## config.mk

```make
export PLATFORM = ihp-sg13g2
export DESIGN_NAME = writeback_arbiter
export DESIGN_NICKNAME = d
export VERILOG_FILES = /design/src/rtl/writeback_arbiter.sv
export SDC_FILE = /design/constraint.sdc
export NUM_CORES = 1
export LEC_CHECK = 0
export BUFFER_PORTS_ARGS = -buffer_cell sg13g2_buf_2
export CAP_MARGIN = 10
export CORE_MARGIN = 35
export CORE_UTILIZATION = 45
export DETAILED_ROUTE_END_ITERATION = 8
export PLACE_DENSITY_LB_ADDON = 0.1
export SLEW_MARGIN = 20
export SYNTH_ARGS = -nofsm -noshare
export SYNTH_HDL_FRONTEND = slang
export SYNTH_SLANG_ARGS = --single-unit
```

## constraint.sdc

```tcl
create_clock -name clk -period 2.4 [get_ports clk]
set_clock_uncertainty 0.2 [all_clocks]
set_input_delay 0.36 -clock clk [delete_from_list [all_inputs] [get_ports clk]]
set_output_delay 0.36 -clock clk [all_outputs]
set_load 0.02 [all_outputs]
```

## src/rtl/writeback_arbiter.sv

```systemverilog
// ---------------------------------------------------------------------------
// writeback_arbiter
//
// Purpose:
//   Shares the single register-file write port (and the ps flag write)
//   between two requesters:
//     A : ALU/jump writeback stream. It is back-pressured through a_ready.
//     M : load data returning from a multi-cycle memory. It is buffered in
//         a small FIFO and accepted whenever m_ready is high.
//   Writes to the same destination register leave in program order. A
//   buffered load is never overtaken by a later A write to the same
//   register. A wait counter keeps the FIFO head from being starved by a
//   continuous A stream.
//
// Handshakes:
//   A transfer happens in a cycle where a_valid && a_ready. a_ready is
//   combinational and means "A is granted the write port this cycle".
//   An M transfer happens in a cycle where m_valid && m_ready. m_ready is
//   combinational and is high whenever the FIFO has a free slot.
//   Neither ready waits on its own valid, so the upstream side may hold
//   valid and sample ready in the same cycle.
//
// Ports:
//   clk, n_rst        clock (rising edge), asynchronous active-low reset
//   a_valid           A request valid
//   a_use_rw          A writes a register
//   a_rw_addr         A destination register
//   a_data            A write data
//   a_write_ps        A writes the ps flag
//   a_ps              A ps value
//   a_ready           A granted this cycle (combinational)
//   m_valid           memory return valid
//   m_rw_addr         load destination register
//   m_data            load data
//   m_ready           FIFO can accept (combinational)
//   wr_en/wr_addr/wr_data  registered register-file write port
//   ps_en/ps_out      registered ps flag write
//   fifo_count        number of buffered loads
// ---------------------------------------------------------------------------
module writeback_arbiter #(
    parameter int DEPTH    = 4,
    parameter int MAX_WAIT = 3
) (
    input  logic                       clk,
    input  logic                       n_rst,
    input  logic                       a_valid,
    input  logic                       a_use_rw,
    input  logic [3:0]                 a_rw_addr,
    input  logic [15:0]                a_data,
    input  logic                       a_write_ps,
    input  logic                       a_ps,
    output logic                       a_ready,
    input  logic                       m_valid,
    input  logic [3:0]                 m_rw_addr,
    input  logic [15:0]                m_data,
    output logic                       m_ready,
    output logic                       wr_en,
    output logic [3:0]                 wr_addr,
    output logic [15:0]                wr_data,
    output logic                       ps_en,
    output logic                       ps_out,
    output logic [$clog2(DEPTH+1)-1:0] fifo_count
);

    localparam int PW = (DEPTH > 1) ? $clog2(DEPTH) : 1;
    localparam int CW = $clog2(DEPTH + 1);
    localparam int WW = (MAX_WAIT < 1) ? 1 : $clog2(MAX_WAIT + 1);

    // FIFO storage. There is no reset on the storage itself; only the
    // pointers and the count define which entries are live.
    logic [3:0]    addr_mem [DEPTH];
    logic [15:0]   data_mem [DEPTH];

    logic [PW-1:0] rd_ptr_q, rd_ptr_d;
    logic [PW-1:0] wr_ptr_q, wr_ptr_d;
    logic [CW-1:0] count_q,  count_d;
    logic [WW-1:0] wait_q,   wait_d;

    logic          wr_en_q,   wr_en_d;
    logic [3:0]    wr_addr_q, wr_addr_d;
    logic [15:0]   wr_data_q, wr_data_d;
    logic          ps_en_q,   ps_en_d;
    logic          ps_out_q,  ps_out_d;

    logic          fifo_empty;
    logic          fifo_full;
    logic          push;
    logic          pop;
    logic          stored_hit;
    logic          hazard;
    logic          a_elig;
    logic          grant_a;
    logic [PW-1:0] scan_idx;

    // -----------------------------------------------------------------------
    // FIFO status and push
    // -----------------------------------------------------------------------
    assign fifo_empty = (count_q == '0);
    assign fifo_full  = (count_q == CW'(DEPTH));
    assign m_ready    = !fifo_full;
    // While full m_ready is low, so no push can happen even if the head
    // pops in the same cycle.
    assign push       = m_valid && m_ready;

    // -----------------------------------------------------------------------
    // Ordering hazard: an A write may not overtake a buffered load (or the
    // load arriving this cycle) that targets the same register. Only the
    // `count_q` entries starting at the head are live.
    // -----------------------------------------------------------------------
    always_comb begin
        stored_hit = 1'b0;
        scan_idx   = '0;
        for (int k = 0; k < DEPTH; k++) begin
            scan_idx = rd_ptr_q + PW'(k);
            if ((CW'(k) < count_q) && (addr_mem[scan_idx] == a_rw_addr)) begin
                stored_hit = 1'b1;
            end
        end
    end

    assign hazard = a_valid && a_use_rw &&
                    (stored_hit || (push && (m_rw_addr == a_rw_addr)));
    assign a_elig = a_valid && !hazard;

    // -----------------------------------------------------------------------
    // Grant: at most one winner per cycle. The head is forced through when
    // it has waited long enough or the FIFO is full. An entry pushed this
    // cycle is not yet visible at the head, because pop only looks at
    // count_q.
    // -----------------------------------------------------------------------
    assign pop     = !fifo_empty &&
                     (!a_elig || (wait_q >= WW'(MAX_WAIT)) || fifo_full);
    assign grant_a = a_elig && !pop;
    assign a_ready = grant_a;

    // -----------------------------------------------------------------------
    // Next-state logic
    // -----------------------------------------------------------------------
    always_comb begin
        rd_ptr_d = rd_ptr_q;
        wr_ptr_d = wr_ptr_q;
        if (push) begin
            wr_ptr_d = wr_ptr_q + PW'(1);
        end
        if (pop) begin
            rd_ptr_d = rd_ptr_q + PW'(1);
        end
        count_d = count_q + CW'(push) - CW'(pop);
    end

    // The wait counter measures how many cycles the current head has lost
    // the arbitration. It saturates at MAX_WAIT.
    always_comb begin
        wait_d = wait_q;
        if (fifo_empty || pop) begin
            wait_d = '0;
        end else if (wait_q < WW'(MAX_WAIT)) begin
            wait_d = wait_q + WW'(1);
        end
    end

    // Write port is registered: the winner of cycle N appears at N+1.
    // Address, data and ps value hold when there is no grant; the enables
    // drop.
    always_comb begin
        wr_en_d   = 1'b0;
        wr_addr_d = wr_addr_q;
        wr_data_d = wr_data_q;
        ps_en_d   = 1'b0;
        ps_out_d  = ps_out_q;
        if (grant_a) begin
            wr_en_d   = a_use_rw;
            wr_addr_d = a_rw_addr;
            wr_data_d = a_data;
            ps_en_d   = a_write_ps;
            ps_out_d  = a_ps;
        end else if (pop) begin
            wr_en_d   = 1'b1;
            wr_addr_d = addr_mem[rd_ptr_q];
            wr_data_d = data_mem[rd_ptr_q];
        end
    end

    // -----------------------------------------------------------------------
    // State registers
    // -----------------------------------------------------------------------
    always_ff @(posedge clk or negedge n_rst) begin
        if (!n_rst) begin
            rd_ptr_q  <= '0;
            wr_ptr_q  <= '0;
            count_q   <= '0;
            wait_q    <= '0;
            wr_en_q   <= 1'b0;
            wr_addr_q <= '0;
            wr_data_q <= '0;
            ps_en_q   <= 1'b0;
            ps_out_q  <= 1'b0;
        end else begin
            rd_ptr_q  <= rd_ptr_d;
            wr_ptr_q  <= wr_ptr_d;
            count_q   <= count_d;
            wait_q    <= wait_d;
            wr_en_q   <= wr_en_d;
            wr_addr_q <= wr_addr_d;
            wr_data_q <= wr_data_d;
            ps_en_q   <= ps_en_d;
            ps_out_q  <= ps_out_d;
        end
    end

    always_ff @(posedge clk) begin
        if (push) begin
            addr_mem[wr_ptr_q] <= m_rw_addr;
            data_mem[wr_ptr_q] <= m_data;
        end
    end

    assign wr_en      = wr_en_q;
    assign wr_addr    = wr_addr_q;
    assign wr_data    = wr_data_q;
    assign ps_en      = ps_en_q;
    assign ps_out     = ps_out_q;
    assign fifo_count = count_q;

    // -----------------------------------------------------------------------
    // Structural properties
    // -----------------------------------------------------------------------
    a_one_winner : assert property (@(posedge clk) disable iff (!n_rst)
        !(grant_a && pop));
    a_count_bound : assert property (@(posedge clk) disable iff (!n_rst)
        count_q <= CW'(DEPTH));
    a_no_push_full : assert property (@(posedge clk) disable iff (!n_rst)
        fifo_full |-> !push);
    a_no_pop_empty : assert property (@(posedge clk) disable iff (!n_rst)
        fifo_empty |-> !pop);

endmodule

```

==> impl_metrics.csv, run 1 <==
group,metric,value,unit
pwr,power,0.00865,W
pwr,clkPwrFrac,0.175,
logic_synthesis,ys_warn_count,1,
finish,diodes,0,
run_status,violations,"fanout limit",
critical_path,worst_path_most_repeated_cell,"mux2_1",
grt,track_usage,0.0549,
logic_synthesis,seq_area_frac_synth,0.535,
drt,wl,19900,um
grt,antenna_found_initial,0,
grt,grt_pass1_wl,29800,um
drt,firstDrtPassIters,4,
pwr,p_comb_frac,0.337,
sta,finalCritPeriodShare,0.944,
drt,drt.antenna.violating_nets,0,
critical_path,criticalPathCategory,"flip-flop to output port",
clocking,clock_path_buffers,2,
sta,slew-limit-headroom,0.860,
logic_synthesis,synth_ff_type,"dfrbpq_1",
critical_path,critPathBufInv,2,
clocking,cts_buffers,17,
sta,fmax,441,MHz
grt,grt_max_degree,17,
pwr,switching_share,0.256,
placed_design,place_ws,0.190,ns
finish,nets,687,
drt,via_count,3774,
finish,layout-drive-gt1-share,0.160,
die,initial_core_util,0.462,
hold_path,hp-class,"input port to flip-flop",
die,dieArea,48800,sq um
critical_path,required,1.84,ns
placed_design,dpl.hpwl,15800,um
pwr,p_per_area,703,nW/um^2
drt,vias_per_cell,5.92,
finish,nFillCells,1180,
die,tap-cell-count,0,
critical_path,cp_slowest_stage_delay,0.22,ns
sta,rsz0062_at_grt,"no",
finish,fin_cells,638,
sta,drv_slew,0,
clocking,insertion_delay,0.30,ns
critical_path,critPathLaunchType,"flip-flop",
pwr,intPower,0.00643,W
logic_synthesis,syn_avg_cell_area,22.4,sq um
finish,syn2layout_area_growth,19.9,%
clocking,cts_tree,"built",
die,num_rows,39,
sta,worstMarginPinSlew,0.350,ns
clocking,cts.clk_slew.worst_paths,0.03,ns
grt,grt_pass1_vias,4245,
critical_path,crit_family,"multiplexers",
pwr,seqPwrFrac,0.488,
critical_path,critPathCaptureType,"output port",
clocking,htreeDepth,4,
placed_design,dp_cells,619,
logic_synthesis,synth_seq_cells,112,
die,core,22200,sq um
pwr,leakage,700,nW
drt,wl_per_cell,31.2,um
critical_path,critPathArrivalTime,1.71,ns
sta,drv_fanout,1,
sta,hold_viol,0,
logic_synthesis,ys_types,29,
placed_design,io_buffers,74,
die,die_h,221,um
die,dieWidth,221,um
job,max_cap_viol_count,0,
critical_path,crit_chain,"buf_4 -> mux2_1 -> xnor2_1 -> mux2_1 -> and2_1 -> a221oi_1 -> a22oi_1 -> nor2_2 -> buf_2",
sta,fin_crit,2.27,ns
sta,setup_viol,0,
critical_path,cp_slowest_cell,"dfrbpq_2",
run_status,status,"finished with violations",
clocking,clock-sinks,112,
critical_path,worst-path-max-fanout,7,
drt,first_iter_violations,124,
grt,grt_overflow,0,
clocking,root_buffer,"buf_8",
pwr,ir_worst_vdd,10800,uV
placed_design,gp_congestion,0.534,
sta,fin_ws,0.134,ns
die,io_pins,75,
drt,post-route-drc-count,0,
sta,setup_tns,0,ns
logic_synthesis,netlist_area,10300,sq um
pwr,power.switching,0.00221,W
logic_synthesis,synth_cells,457,
[through the flow]
step	utilization	hold slack [ns]	cell area, sq um
after floorplan	-	0.0637	10800
after global placement	0.518	0.0796	11500
after detailed placement	0.518	0.0845	11500
after CTS	0.553	0.0351	12300
after global routing	0.554	0.0454	12300
final	0.554	0.0495	12300
[cell type report]
cell class | instances | area (sq um) | area share
clock buffers | 17 | 749 | 0.0609
inverters | 20 | 111 | 0.00900
multi-input cells | 287 | 4310 | 0.351
flip-flops and latches | 112 | 5490 | 0.446
tie cells | 80 | 581 | 0.0472
repair buffers | 122 | 1060 | 0.0859
[what timing repair did]
action / in CTS / in global routing
endpoints found under the setup margin: 1 / 9
setup buffers: 1 / 0
resized for setup: 1 / 3
endpoints found under the hold margin: 1 / 0
hold buffers: 1 / 0
pin swaps: 1 / 1
[worst min-delay path, delay by kind of cell]
| kind | cells | cell delay (ns) |
|---|---|---|
| buffers and inverters | 1 | 0.07 |
| AND/OR/NAND/NOR | 2 | 0.09 |
[logic make-up (layout without fill, tap and decap cells)]
family,count (synthesis),after routing,share of synthesized area
muxes,123,123,0.253
DFF,112,112,0.535
and+or+nand+nor,89,89,0.0750
buffers and inverters,57,159,0.0442
AOI/OAI and AO/OA,46,46,0.0516
xor gates and xnor gates,29,29,0.0410
other,1,80,0.000707
[Yosys cell counts (all sizes together) (8+ instances only)]
master / n / area (sq um)
a21oi: 11 / 99.8
xnor2: 25 / 363
inv: 20 / 111
buf: 37 / 343
nand2: 9 / 68.9
a221oi: 17 / 247
nor3: 20 / 181
o21ai: 12 / 109
dfrbpq: 112 / 5490
mux4: 18 / 686
mux2: 105 / 1910
nand3: 12 / 109
and2: 8 / 72.6
nor2: 25 / 185
[power groups by stage]
stage | combinational (W) | clock [W] | sequential (W)
floorplan | 0.00218 | 0 | 0.00421
global placement | 0.00290 | 0 | 0.00423
detailed placement | 0.00291 | 0 | 0.00425
CTS | 0.00294 | 0.00154 | 0.00423
global route | 0.00319 | 0.00160 | 0.00431
finish | 0.00291 | 0.00151 | 0.00422
[layout by cell type, fill, tap and decap left out]
cell type	Yosys	routed
dfrbpq_1	112	111
inv_1	19	19
and2_1	8	8
nand2b_1	3	3
a22oi_1	1	1
or2_1	4	4
nor2b_1	1	1
nand2_1	8	8
dlygate4sd3_1	0	1
dfrbpq_2	0	1
nand2_2	1	1
o21ai_1	12	12
xnor2_1	25	25
buf_1	25	41
buf_8	1	1
inv_2	1	1
nor2_2	1	2
a21o_1	5	5
tiehi	1	80
nand3b_1	2	2
a21oi_1	11	11
nand4_1	5	5
a221oi_1	17	17
mux2_1	105	105
mux4_1	18	18
buf_2	4	77
nor2_1	24	23
buf_4	7	3
buf_16	0	16
nand3_1	12	12
nor3_1	20	20
xor2_1	4	4
[registers in the layout, summed over array words and instances (netlist names)]
register	flops
addr_mem	16
data_mem	64
fifo_count	3
ps_en	1
ps_out	1
rd_ptr_q	2
wait_q	2
wr_addr	4
wr_data	16
wr_en	1
wr_ptr_q	2
[worst paths after layout]
kind / from / end / slack, ns / cells past startpoint
worst min-delay path: a_use_rw / wr_en$_DFF_PN0_ / 0.05 / 3
max in group asynchronous: n_rst / wr_data[12]$_DFFE_PN0P_ / 1.37 / 3
min in group asynchronous: n_rst / wr_addr[2]$_DFFE_PN0P_ / 0.11 / 1
worst max register to register: rd_ptr_q[1]$_DFFE_PN0P_ / wr_data[9]$_DFFE_PN0P_ / 0.17 / 13
worst min register to register: wait_q[0]$_DFF_PN0_ / wait_q[0]$_DFF_PN0_ / 0.09 / 1
worst max-delay path: rd_ptr_q[1]$_DFFE_PN0P_ / a_ready / 0.13 / 9
[per-layer routing]
| metal | routed length [um] | GRT usage |
|---|---|---|
| Metal2 | 10500 | 0.126 |
| Metal3 | 9360 | 0.0960 |
| Metal4 | 78 | 0 |
| Metal5 | 0 | 0 |
Note: power is estimated with default switching activity, not from simulation.
==> inputs of run 2 (changes only) <==
--- a/config.mk
+++ b/config.mk
@@ -5,6 +5,7 @@
 export SDC_FILE = /design/constraint.sdc
 export NUM_CORES = 1
 export LEC_CHECK = 0
+export ABC_AREA = 1
 export BUFFER_PORTS_ARGS = -buffer_cell sg13g2_buf_2
 export CAP_MARGIN = 10
 export CORE_MARGIN = 35
==> run 2 against run 1 <==
Net effect: the flow still finishes with violations (fanout limit); combinational power increased by 8.9%; die area increased by 1.0%; non-clock buffer count increased by 33; worst setup slack got worse by 0.057 ns; sequential power decreased by 3%; global-route usage increased by 0.36 points; sequential share of layout area decreased by 1.8 points; critical path depth increased by 6; critical path type unchanged; largest cell class unchanged; largest power group unchanged.
==> impl_metrics.csv, run 2 <==
group,metric,value,unit
run_status,status,"finished with violations",
run_status,violations,"fanout limit",
sta,finalCritPeriodShare,0.968,
sta,setup_viol,0,
drt,vias_per_cell,5.59,
placed_design,place_area,11700,sq um
die,die_h,222,um
placed_design,io_buffers,74,
logic_synthesis,ys_types,27,
drt,wl_per_cell,24.9,um
clocking,insertion_delay,0.30,ns
drt,wl,22100,um
drt,first_iter_violations,199,
finish,fin_area,12800,sq um
pwr,leakage,669,nW
finish,nets,937,
critical_path,criticalPathCategory,"flip-flop to output port",
critical_path,critPathArrivalTime,1.76,ns
clocking,cts_tree,"built",
logic_synthesis,netlist_area,10400,sq um
clocking,cts.clk_slew.worst_paths,0.03,ns
grt,grt_pass1_wl,32800,um
die,tap-cell-count,0,
logic_synthesis,ys_warn_count,1,
sta,drv_slew,0,
pwr,ir_worst_vdd,9010,uV
placed_design,dp_cells,857,
sta,drv_fanout,1,
logic_synthesis,synth_area_leaders,"dfrbpq_1 53%, nand2_1 15%, o21ai_1 8.2%",
clocking,clock_path_buffers,2,
sta,hold_viol,0,
logic_synthesis,synth_ff_type,"dfrbpq_1",
logic_synthesis,synth_common_cells,"209 x nand2_1, 112 x dfrbpq_1, 94 x o21ai_1",
drt,drt.antenna.violating_nets,0,
critical_path,crit_chain,"xor2_1 -> buf_2 -> nand2_1 -> nand2_2 -> nand2_1 -> o21ai_1 -> nor2_1 -> nand2_1 -> nand3_1 -> nand2_2 -> nand3_1 -> nand2_2 -> inv_2 -> nor2_2 -> buf_8",
placed_design,dpl.hpwl,17600,um
clocking,root_buffer,"buf_8",
finish,diodes,0,
grt,grt_overflow,0,
logic_synthesis,syn_avg_cell_area,15.3,sq um
finish,regMostFlops,"data_mem",
critical_path,cp_slowest_stage_delay,0.24,ns
critical_path,worst-path-max-fanout,5,
sta,setup_tns,0,ns
finish,layout-drive-gt1-share,0.178,
clocking,clock-sinks,112,
drt,firstDrtPassIters,4,
placed_design,place_ws,0.0439,ns
logic_synthesis,synth_seq_cells,112,
job,max_cap_viol_count,0,
sta,fin_ws,0.0770,ns
logic_synthesis,synth_most_common_cell,"nand2_1",
die,initial_core_util,0.466,
sta,worstMarginPinSlew,0.290,ns
logic_synthesis,synth_cells,682,
drt,post-route-drc-count,0,
grt,grt_pass1_vias,5009,
drt,via_count,4960,
clocking,cts_buffers,17,
grt,antenna_found_initial,0,
die,core,22400,sq um
finish,largest_register_ffs,64,
finish,layout_common_cells,"184 x nand2_1, 110 x dfrbpq_1, 94 x o21ai_1",
critical_path,required,1.84,ns
die,dieArea,49300,sq um
die,dieWidth,222,um
logic_synthesis,synth_top_area_cell,"dfrbpq_1",
finish,syn2layout_area_growth,23.2,%
critical_path,cp_slowest_cell,"dfrbpq_2",
placed_design,gp_congestion,0.553,
critical_path,critPathLaunchType,"flip-flop",
finish,fin_cells,888,
grt,track_usage,0.0585,
grt,grt_max_degree,17,
sta,rsz0062_at_grt,"yes",
critical_path,critPathCaptureType,"output port",
finish,layout_commonest_cell,"nand2_1",
die,num_rows,39,
sta,fmax,430,MHz
die,io_pins,75,
sta,slew-limit-headroom,0.884,
logic_synthesis,seq_area_frac_synth,0.527,
hold_path,hp-class,"input port to flip-flop",
pwr,p_per_area,686,nW/um^2
sta,fin_crit,2.32,ns
clocking,htreeDepth,4,
logic_synthesis,synth_top_area_frac,0.527,
==> run 2: changes by cell type after synthesis, moves of 17 or more <==
cell      before  now
a22oi_1        1   36
mux4_1        18    0
nor3_1        20    3
nand2_1        8  209
a21oi_1       11   35
inv_1         19   40
o21ai_1       12   94
a221oi_1      17    0
nand3_1       12   44
mux2_1       105    1
==> run 2: layer usage <==
layer	track usage	vias to the layer above	routed length [um]
Metal1	-	2671	-
Metal2	0.131	2213	11100
Metal3	0.105	76	10700
Metal4	0	0	307
Metal5	0	-	0
==> run 2: power by group <==
part | total, W | switching (W) | internal (W)
clock | 0.00152 | 0.000525 | 0.000998
combinational | 0.00317 | 0.00185 | 0.00131
sequential | 0.00411 | 0.000342 | 0.00377
==> run 2: cells by family (layout without fill, tap and decap cells) <==
logic type / count (synthesis) / count (layout) / synth area share
buf+inv: 90 / 217 / 0.0743
mux: 1 / 1 / 0.00174
compound gates: 165 / 165 / 0.150
other cells: 1 / 80 / 0.000697
flops: 112 / 112 / 0.527
xor+xnor: 22 / 22 / 0.0307
simple gates: 291 / 291 / 0.216
==> run 2: final cells by class <==
cell class                      count  area, sq um
Clock buffer                       17          749
Fill cell                        1249         9530
Inverter                           45          281
Multi-Input combinational cell    479         4260
Sequential cell                   112         5490
Tie cell                           80          581
Timing Repair Buffer              155         1460
==> run 2: what timing repair did <==
action,CTS,global route
hold buffers,0,0
endpoints found under the setup margin,1,2
gates resized for setup,6,62
pin swaps,0,24
setup buffers,1,13
==> run 2: worst max-delay path, delay by kind of cell (launching register included) <==
kind	cells	cell delay, ns
AND/OR/NAND/NOR	10	0.70
buffers and inverters	3	0.28
flip-flops	1	0.24
XOR/XNOR	1	0.19
AO/OA/AOI/OAI	1	0.05
==> run 2: path summary, 6_finish.rpt <==
check | cells past startpoint | slack (ns) | end | start
max in group asynchronous | 3 | 1.40 | wr_addr[2]$_DFFE_PN0P_ | n_rst
worst min register to register | 1 | 0.07 | wait_q[0]$_DFF_PN0_ | wait_q[0]$_DFF_PN0_
min in group asynchronous | 1 | 0.09 | wr_en$_DFF_PN0_ | n_rst
worst max-delay path | 15 | 0.08 | a_ready | rd_ptr_q[0]$_DFFE_PN0P_
worst min-delay path | 2 | 0.04 | ps_en$_DFF_PN0_ | a_write_ps
worst max register to register | 19 | 0.21 | fifo_count[2]$_DFF_PN0_ | rd_ptr_q[0]$_DFFE_PN0P_
==> run 2: metrics by stage <==
step / utilization / total power [W] / hold slack (ns)
2_1_floorplan: - / 0.00609 / 0.0442
3_3_place_gp: 0.522 / 0.00682 / 0.0546
3_5_place_dp: 0.522 / 0.00691 / 0.0603
4_1_cts: 0.556 / 0.00847 / 0.0134
5_1_grt: 0.574 / 0.00934 / 0.0163
6_report: 0.574 / 0.00880 / 0.0356
==> inputs of run 3 (changes only) <==
==> constraint.sdc (replaced) <==
create_clock -name clk -period 2.8 [get_ports clk]
set_clock_uncertainty 0.2 [all_clocks]
set_input_delay 0.42 -clock clk [delete_from_list [all_inputs] [get_ports clk]]
set_output_delay 0.42 -clock clk [all_outputs]
set_load 0.02 [all_outputs]
==> run 3 against run 2 <==
Net effect: the flow still finishes with violations (fanout limit); worst setup slack improved by 0.16 ns; largest cell class unchanged; sequential cell count did not move; clock-buffer cell count did not move; highest routed layer is now Metal5.
==> impl_metrics.csv, run 3 (synthesis gave the netlist of run 2 again) <==
group,metric,value,unit
finish,diodes,0,
sta,drv_fanout,1,
critical_path,criticalPathCategory,"flip-flop to output port",
clocking,cts-hold-fix-buffers,0,
sta,slew-limit-headroom,0.849,
clocking,cts.clk_slew.worst_paths,0.03,ns
clocking,cts_buffers,17,
critical_path,worst-path-max-fanout,8,
finish,layout_common_cells,"209 x nand2_1, 112 x dfrbpq_1, 94 x o21ai_1",
job,max_cap_viol_count,0,
clocking,clock_path_buffers,2,
grt,antenna_found_initial,0,
pwr,p_per_area,581,nW/um^2
grt,grt_overflow,0,
finish,syn2layout_area_growth,19.0,%
placed_design,gp_congestion,0.552,
sta,fin_ws,0.235,ns
drt,post-route-drc-count,0,
critical_path,critPathCaptureType,"output port",
pwr,power,0.00720,W
grt,grt_max_degree,17,
die,initial_core_util,0.466,
drt,drt.antenna.violating_nets,0,
placed_design,io_buffers,74,
grt,track_usage,0.0580,
pwr,clkPwrFrac,0.181,
sta,setup_viol,0,
drt,first_iter_violations,142,
die,tap-cell-count,0,
sta,fmax,390,MHz
sta,rsz0062_at_grt,"no",
sta,worstMarginPinSlew,0.379,ns
critical_path,crit_chain,"buf_2 -> inv_4 -> buf_1 -> nand2_1 -> nand3_1 -> nand2_1 -> nand2_1 -> nand2_1 -> nor2_1 -> nand2_1 -> nor2b_1 -> nor2_1 -> nand3_1 -> nand2_2 -> nand3_1 -> nand2_2 -> inv_2 -> nor2_2 -> buf_2",
sta,fin_crit,2.57,ns
critical_path,worst_path_most_repeated_cell,"nand2_1",
critical_path,critPathArrivalTime,1.95,ns
grt,grt_pass1_wl,32800,um
pwr,intPower,0.00499,W
sta,hold_viol,0,
finish,largest_register_ffs,64,
finish,regMostFlops,"data_mem",
pwr,leakage,680,nW
clocking,insertion_delay,0.31,ns
pwr,switching_share,0.306,
pwr,p_comb_frac,0.331,
drt,via_count,4898,
die,die_h,222,um
finish,layout_commonest_cell,"nand2_1",
placed_design,place_ws,0.283,ns
die,dieArea,49300,sq um
pwr,seqPwrFrac,0.489,
die,num_rows,39,
finish,layout-drive-gt1-share,0.123,
grt,grt_pass1_vias,5078,
drt,vias_per_cell,5.62,
critical_path,required,2.18,ns
die,io_pins,75,
sta,finalCritPeriodShare,0.916,
critical_path,cp_slowest_cell,"dfrbpq_1",
run_status,status,"finished with violations",
clocking,root_buffer,"buf_8",
die,dieWidth,222,um
clocking,cts_tree,"built",
hold_path,hp-class,"input port to flip-flop",
die,core,22400,sq um
pwr,ir_worst_vdd,15300,uV
critical_path,cp_slowest_stage_delay,0.24,ns
pwr,power.switching,0.00220,W
drt,wl_per_cell,24.6,um
sta,setup_tns,0,ns
critical_path,critPathLaunchType,"flip-flop",
drt,wl,21500,um
drt,firstDrtPassIters,4,
placed_design,dpl.hpwl,17200,um
clocking,htreeDepth,4,
sta,drv_slew,0,
finish,nets,921,
clocking,clock-sinks,112,
run_status,violations,"fanout limit",
==> run 3: cell types whose count changed in the layout (fill, tap and decap cells not counted) <==
cell	previous run	this run
buf_1	62	61
buf_2	79	77
buf_4	4	0
buf_8	11	2
dfrbpq_1	110	112
dfrbpq_2	2	0
inv_1	39	40
inv_8	2	1
nand2_1	184	209
nand2_2	31	6
nor2_1	13	19
nor2_2	7	1
nor2b_1	1	3
nor2b_2	2	0
==> run 3: layer usage <==
metal | vias to the layer above | wire, um | global-route usage
Metal1 | 2635 | - | -
Metal2 | 2196 | 10200 | 0.127
Metal3 | 65 | 10900 | 0.106
Metal4 | 2 | 380 | 0
Metal5 | - | 20 | 0
==> run 3: critical path: cells and delay by family, from the launching register on <==
| family | cells | cell delay [ns] |
|---|---|---|
| buffers and inverters | 5 | 0.48 |
| flip-flops | 1 | 0.24 |
| AND/OR/NAND/NOR | 14 | 0.92 |
==> run 3: power by group through the flow <==
stage	clock [W]	combinational, W	sequential, W
detailed placement	0	0.00234	0.00354
global route	0.00138	0.00271	0.00357
CTS	0.00133	0.00235	0.00352
floorplan	0	0.00169	0.00354
finish	0.00130	0.00238	0.00352
global placement	0	0.00228	0.00352
==> run 3: layout make-up <==
type | count | area [sq um]
Multi-Input combinational cell | 479 | 4140
Fill cell | 1297 | 9970
Sequential cell | 112 | 5490
Tie cell | 80 | 581
Timing Repair Buffer | 139 | 1160
Inverter | 45 | 269
Clock buffer | 17 | 749
==> run 3: timing repair <==
action	4_1_cts	5_1_grt
setup endpoints to repair	1	13
setup buffers	1	5
resized for setup	0	3
hold endpoints to repair	0	0
pin swaps	1	2
==> run 3: path summary, 6_finish.rpt <==
kind                            depth (start not counted)                    start  slack [ns]                      end
worst min register to register                          1      wait_q[0]$_DFF_PN0_        0.08      wait_q[0]$_DFF_PN0_
max in group asynchronous                               3                    n_rst        1.76  rd_ptr_q[0]$_DFFE_PN0P_
worst max-delay path                                   19  rd_ptr_q[0]$_DFFE_PN0P_        0.23                  a_ready
worst min-delay path                                    2               a_write_ps        0.07          ps_en$_DFF_PN0_
min in group asynchronous                               1                    n_rst        0.13          wr_en$_DFF_PN0_
worst max register to register                         23  rd_ptr_q[0]$_DFFE_PN0P_        0.28   wr_data[2]$_DFFE_PN0P_
==> run 3: metrics by stage <==
stage / hold slack (ns) / instance area [sq um] / utilization / cells
2_1_floorplan: 0.0442 / 11000 / - / 761
3_3_place_gp: 0.0545 / 11600 / 0.518 / 849
4_1_cts: 0.0433 / 12300 / 0.552 / 867
6_report: 0.0657 / 12400 / 0.554 / 872
3_5_place_dp: 0.0648 / 11600 / 0.518 / 849
5_1_grt: 0.0234 / 12400 / 0.554 / 872
